File: config.mk
export PLATFORM = asap7
export DESIGN_NAME = psu_on_seq_ctrl
export DESIGN_NICKNAME = d
export VERILOG_FILES = /design/src/rtl/psu_on_seq_ctrl.sv
export SDC_FILE = /design/constraint.sdc
export NUM_CORES = 1
export LEC_CHECK = 0
export ABC_AREA = 1
export BUFFER_PORTS_ARGS = -buffer_cell BUFx2_ASAP7_75t_R
export CAP_MARGIN = 20
export CORE_MARGIN = 1.2
export CORE_UTILIZATION = 50
export CORNER = TC
export DETAILED_ROUTE_END_ITERATION = 16
export GPL_ROUTABILITY_DRIVEN = 0
export PLACE_DENSITY = 0.73
export SLEW_MARGIN = 25
export SYNTH_ARGS = -nofsm -noshare
export SYNTH_HDL_FRONTEND = slang
export SYNTH_SLANG_ARGS = --single-unit
export TNS_END_PERCENT = 100
File: constraint.sdc
# times in ps, capacitances in fF
create_clock -name iClk -period 280 [get_ports iClk]
set_input_delay 28 -clock iClk [delete_from_list [all_inputs] [get_ports iClk]]
set_output_delay 28 -clock iClk [all_outputs]
set_load 2 [all_outputs]
File: src/rtl/psu_on_seq_ctrl.sv
// PSU power-on sequencer: registered Moore FSM driving PSU_ON and an external timer.
// Define PSU_AUTO_RETRY_EN to let FAULT retry up to three times on a 1 s backoff.
module psu_on_seq_ctrl (
  input  logic       iClk,
  input  logic       iRst_n,
  input  logic       iPwrReq,
  input  logic       iPsuPwrgd,
  input  logic       iTmrDone,
  output logic       oTmrEn,
  output logic       oTmrSel,
  output logic       oPsuOn,
  output logic       oPwrOk,
  output logic       oFault,
  output logic [2:0] oState,
  output logic [1:0] oRetryCnt
);

  typedef enum logic [2:0] {
    StIdle     = 3'd0,
    StOnWait   = 3'd1,
    StDebounce = 3'd2,
    StPwrOn    = 3'd3,
    StOff      = 3'd4,
    StFault    = 3'd5
  } state_e;

  state_e     state_q, state_d;
  logic [1:0] cnt_q, cnt_d;
  logic       tmr_en_d, tmr_sel_d, psu_on_d, pwr_ok_d, fault_d;
  logic       done;
  logic       stay;

  // A done pulse only counts once the timer has been running for a cycle.
  assign done = iTmrDone & oTmrEn;

  always_comb begin
    state_d = state_q;
    cnt_d   = cnt_q;
    case (state_q)
      StIdle: begin
        if (iPwrReq) state_d = StOnWait;
      end
      StOnWait: begin
        if (iPsuPwrgd)     state_d = StDebounce;
        else if (done)     state_d = StFault;
        else if (!iPwrReq) state_d = StOff;
      end
      StDebounce: begin
        if (!iPsuPwrgd)    state_d = StFault;
        else if (done)     state_d = StPwrOn;
        else if (!iPwrReq) state_d = StOff;
      end
      StPwrOn: begin
        if (!iPsuPwrgd)    state_d = StFault;
        else if (!iPwrReq) state_d = StOff;
      end
      StOff: begin
        if (done) state_d = StIdle;
      end
      StFault: begin
`ifdef PSU_AUTO_RETRY_EN
        if (done && iPwrReq && (cnt_q != 2'd3)) begin
          state_d = StOnWait;
          cnt_d   = cnt_q + 2'd1;
        end else if (!iPwrReq) begin
          state_d = StIdle;
          cnt_d   = '0;
        end
`else
        if (!iPwrReq) state_d = StIdle;
`endif
      end
      default: state_d = StIdle;
    endcase
    if (state_d == StPwrOn) cnt_d = '0;
  end

  // Outputs are decoded from the next state so they register alongside it.
  always_comb begin
    stay      = (state_d == state_q);
    tmr_en_d  = 1'b0;
    tmr_sel_d = (state_d == StDebounce) || (state_d == StOff);
    psu_on_d  = (state_d == StOnWait) || (state_d == StDebounce) || (state_d == StPwrOn);
    pwr_ok_d  = (state_d == StPwrOn);
    fault_d   = (state_d == StFault);
    case (state_d)
      StOnWait, StDebounce, StOff: tmr_en_d = stay;
`ifdef PSU_AUTO_RETRY_EN
      StFault: tmr_en_d = stay && (cnt_d != 2'd3);
`endif
      default: tmr_en_d = 1'b0;
    endcase
  end

  always_ff @(posedge iClk or negedge iRst_n) begin
    if (!iRst_n) begin
      state_q <= StIdle;
      cnt_q   <= '0;
      oTmrEn  <= 1'b0;
      oTmrSel <= 1'b0;
      oPsuOn  <= 1'b0;
      oPwrOk  <= 1'b0;
      oFault  <= 1'b0;
    end else begin
      state_q <= state_d;
      cnt_q   <= cnt_d;
      oTmrEn  <= tmr_en_d;
      oTmrSel <= tmr_sel_d;
      oPsuOn  <= psu_on_d;
      oPwrOk  <= pwr_ok_d;
      oFault  <= fault_d;
    end
  end

  assign oState    = state_q;
  assign oRetryCnt = cnt_q;

endmodule

==> metrics.md <==
| Metric | Value |
|---|---|
| Number of global-route vias before repair | 745 |
| Grt total ovfl | 0 |
| Sequential area share after synthesis | 25.43% |
| Max-cap viol count | 0 |
| Share of post-route cells with drive strength above 1 | 31.30% |
| Peak supply drop | 6.844 mV |
| Mapped Cells | 93 |
| Synthesis warning total | 1 |
| Top-area cell type share of the netlist area | roughly a quarter |
| Logic pwr share | 75.5% |
| Number of port buffers | 12 |
| CORE AREA | 22.06 µm² |
| DR iter-0 viols | 35 |
| Critical path class | reg2reg |
| Leading area contributor after synthesis | DFFASRHQNx1 |
| Final core occ | 63.45% |
| Routed vias/inst | 5.242 |
| Fin. Hold Viols | 0 |
| Drt pass-1 iters | 2 |
| Initial Util | 54.06% |
| Via count | 781 |
| First-pass GRT wire length | between 300 and 400 µm |
| Final setup skew | 2.325 ps |
| Number of buffers created by CTS | 3 |
| Relative slew slack | a little under nine tenths |
| I/O pin count | 15 |
| Worst Tran Pin Value | 46.44 ps |
| Endpoint class of the critical path | flip-flop |
| Worst path required time | 299 ps |
| Residual DRC | 0 |
| Hpwl dp | 163.5 µm |
| Die Height | 7.283 µm |
| Final setup TNS | 0 ps |
| Top FF cell, synth | DFFASRHQNx1 |
| Skew-Pair Late Insertion Delay | 37 ps |
| H-tree lvl count | 1 |
| Slew Limit Fails | 0 |
| Top cells by area, synth | DFFASRHQNx1, NAND2x1, NOR2x1, NAND3x1, OAI21x1 |
| Synth Register Bits | 8 |
| Netlist cell types | 27 |
| Layout Nets | ~120 |
| CTS tree | built |
| Fillers | 136 |
| Clock power frac | 7.5% |
| Total GRT Usage | 5.100% |
| Seq pwr share | 17.1% |
| Routed WL per cell | 1.268 µm |
| Sw frac | 54.05% |
| Finish-stage setup viols | 0 |
| Crit path time final | 265.9 ps |
| Die X-Extent | 7.283 µm |
| Unrepaired setup endpoints after global routing | false |
| Leakage | 9.949 nW |
| Avg Cell Area, Syn | approximately 0.13 µm² |
| Largest net degree at the start of global routing | 10 |
| Clock-pin slew of the registers on the worst-case setup and hold paths | 15 ps |
| PwrDens | approximately 21000 nW/µm² |
| CTS Root Cell | BUFx2 |
| # clock sinks | 8 |
| Synthesized area | 11.93 µm² |
| Arrival time worst endpoint | 285 ps |
| Async SR Flop Fraction | 100.0% |
| P&R area growth vs syn | 17.36% |
| Internal power | 0.1331 mW |
| Pwr Total | 0.2897 mW |
| Switching power total | 0.1565 mW |
| Status | completed |
| CP max FO | 7 |
| CP Launch Type | flip-flop |
| FMAX | 3760 MHz |
| ANT nets after route | 0 |
| Die ar. | 53.04 µm² |
| PostCTS Resize Cnt | 0 |
| Hold WC Path Type | in2async |
| Antenna cell count | 0 |
| Final period utilization | between 90% and 100% |
| WL final | around 190 µm |
| Row Count | 17 |
| CTS max path bufs | 2 |
| Post-CTS setup buffers | 0 |
## synthesized netlist by cell type (2+ instances only)
| cell type | count |
|---|---|
| DFFASRHQNx1 | 8 |
| AND2x2 | 2 |
| NOR2x2 | 4 |
| BUFx2 | 2 |
| NOR2x1 | 13 |
| NAND2x1 | 15 |
| AND3x1 | 2 |
| INVx1 | 10 |
| OAI21x1 | 6 |
| BUFx12f | 2 |
| NAND3x1 | 5 |
| NOR3x1 | 3 |
| NAND2x2 | 4 |
| AOI21x1 | 4 |
## worst paths after layout
check                                          from                   to  slack, ps  cells past startpoint
worst min register to register     oTmrEn$_DFF_PN0_     oFault$_DFF_PN0_        104                      3
max in group asynchronous                    iRst_n    oTmrSel$_DFF_PN0_        264                      2
worst min-delay path                         iRst_n  oState[1]$_DFF_PN0_          2                      2
worst max register to register  oState[1]$_DFF_PN0_     oTmrEn$_DFF_PN0_         14                     10
worst max-delay path            oState[1]$_DFF_PN0_     oTmrEn$_DFF_PN0_         14                     10
min in group iClk                         iPsuPwrgd     oFault$_DFF_PN0_         36                      4
## worst max-delay path: stages, from the launching register on
cell	delay, ps
DFFASRHQNx1	55
BUFx3	30
INVx4	18
NAND2x1	14
NOR2x1	13
NOR2x1	19
NAND3x1	24
NOR2x1	22
AOI21x1	23
NOR2x2	16
NOR2x2	11
## flip-flops by register name, indices dropped and copies added (netlist names)
register / count
oFault: 1
oPsuOn: 1
oPwrOk: 1
oState: 3
oTmrEn: 1
oTmrSel: 1
## cell type report
| type | count | area (µm²) | area share (%) |
|---|---|---|---|
| well taps | 34 | 0.9914 | 7.083 |
| flip-flops and latches | 8 | 3.033 | 21.67 |
| inverters | 15 | 0.9914 | 7.083 |
| tie cells | 10 | 0.4374 | 3.125 |
| repair buffers | 16 | 1.327 | 9.479 |
| multi-input cells | 63 | 6.998 | 50.00 |
| clock buffers | 3 | 0.2187 | 1.563 |
## routing by layer
metal / global-route usage [%] / routed length, µm / share of wire [%] / vias up
M7: 0 / 0 / 0 / -
M1: - / - / - / 318
M4: 2.029 / 15 / 7.9 / 10
M3: 9.765 / 88 / 47 / 43
M2: 11.09 / 76 / 40 / 410
M6: 0 / 0 / 0 / 0
M5: 2.167 / 8 / 4.2 / 0
## layout by cell type, fill, tap and decap left out, drive strengths merged
cell type	instances
NAND2	19
AO21	2
DFFASRHQN	8
AOI21	4
OAI22	1
INV	15
NAND3	5
AND2	2
NOR3	3
TIELO	2
OA21	1
AND3	2
NOR2	17
AOI22	1
BUF	19
TIEHI	8
OAI21	6
## stage by stage
step / hold WS (ps) / cell area (µm²) / instances / setup WS, ps
after detailed placement: 28.54 / 13.71 / 145 / 17.55
after global routing: 0.7963 / 14.00 / 149 / 0.8390
after global placement: 27.90 / 13.71 / 145 / 17.65
final: 1.743 / 14.00 / 149 / 14.05
after CTS: 1.774 / 14.00 / 149 / 15.29
after floorplan: 6.837 / 12.28 / 101 / 24.66
## power groups by stage
stage          Clock [mW]  Combinational [mW]  Sequential [mW]
6_report           0.0216               0.219           0.0495
5_1_grt            0.0231               0.231           0.0501
4_1_cts            0.0218               0.220           0.0495
3_5_place_dp            0               0.219           0.0501
3_3_place_gp            0               0.219           0.0500
2_1_floorplan           0               0.200           0.0516
## cells by family after synthesis
family	after synthesis	synth area share (%)
other cells	2	0.7335
compound gates	15	14.67
buf+inv	20	15.16
simple gates	48	44.01
flops	8	25.43
## repair_timing
item	CTS	global route
endpoints found under the setup margin	0	0
hold buffers	1	0
hold endpoints to repair	8	0
Power figures use the tool's default switching activity.
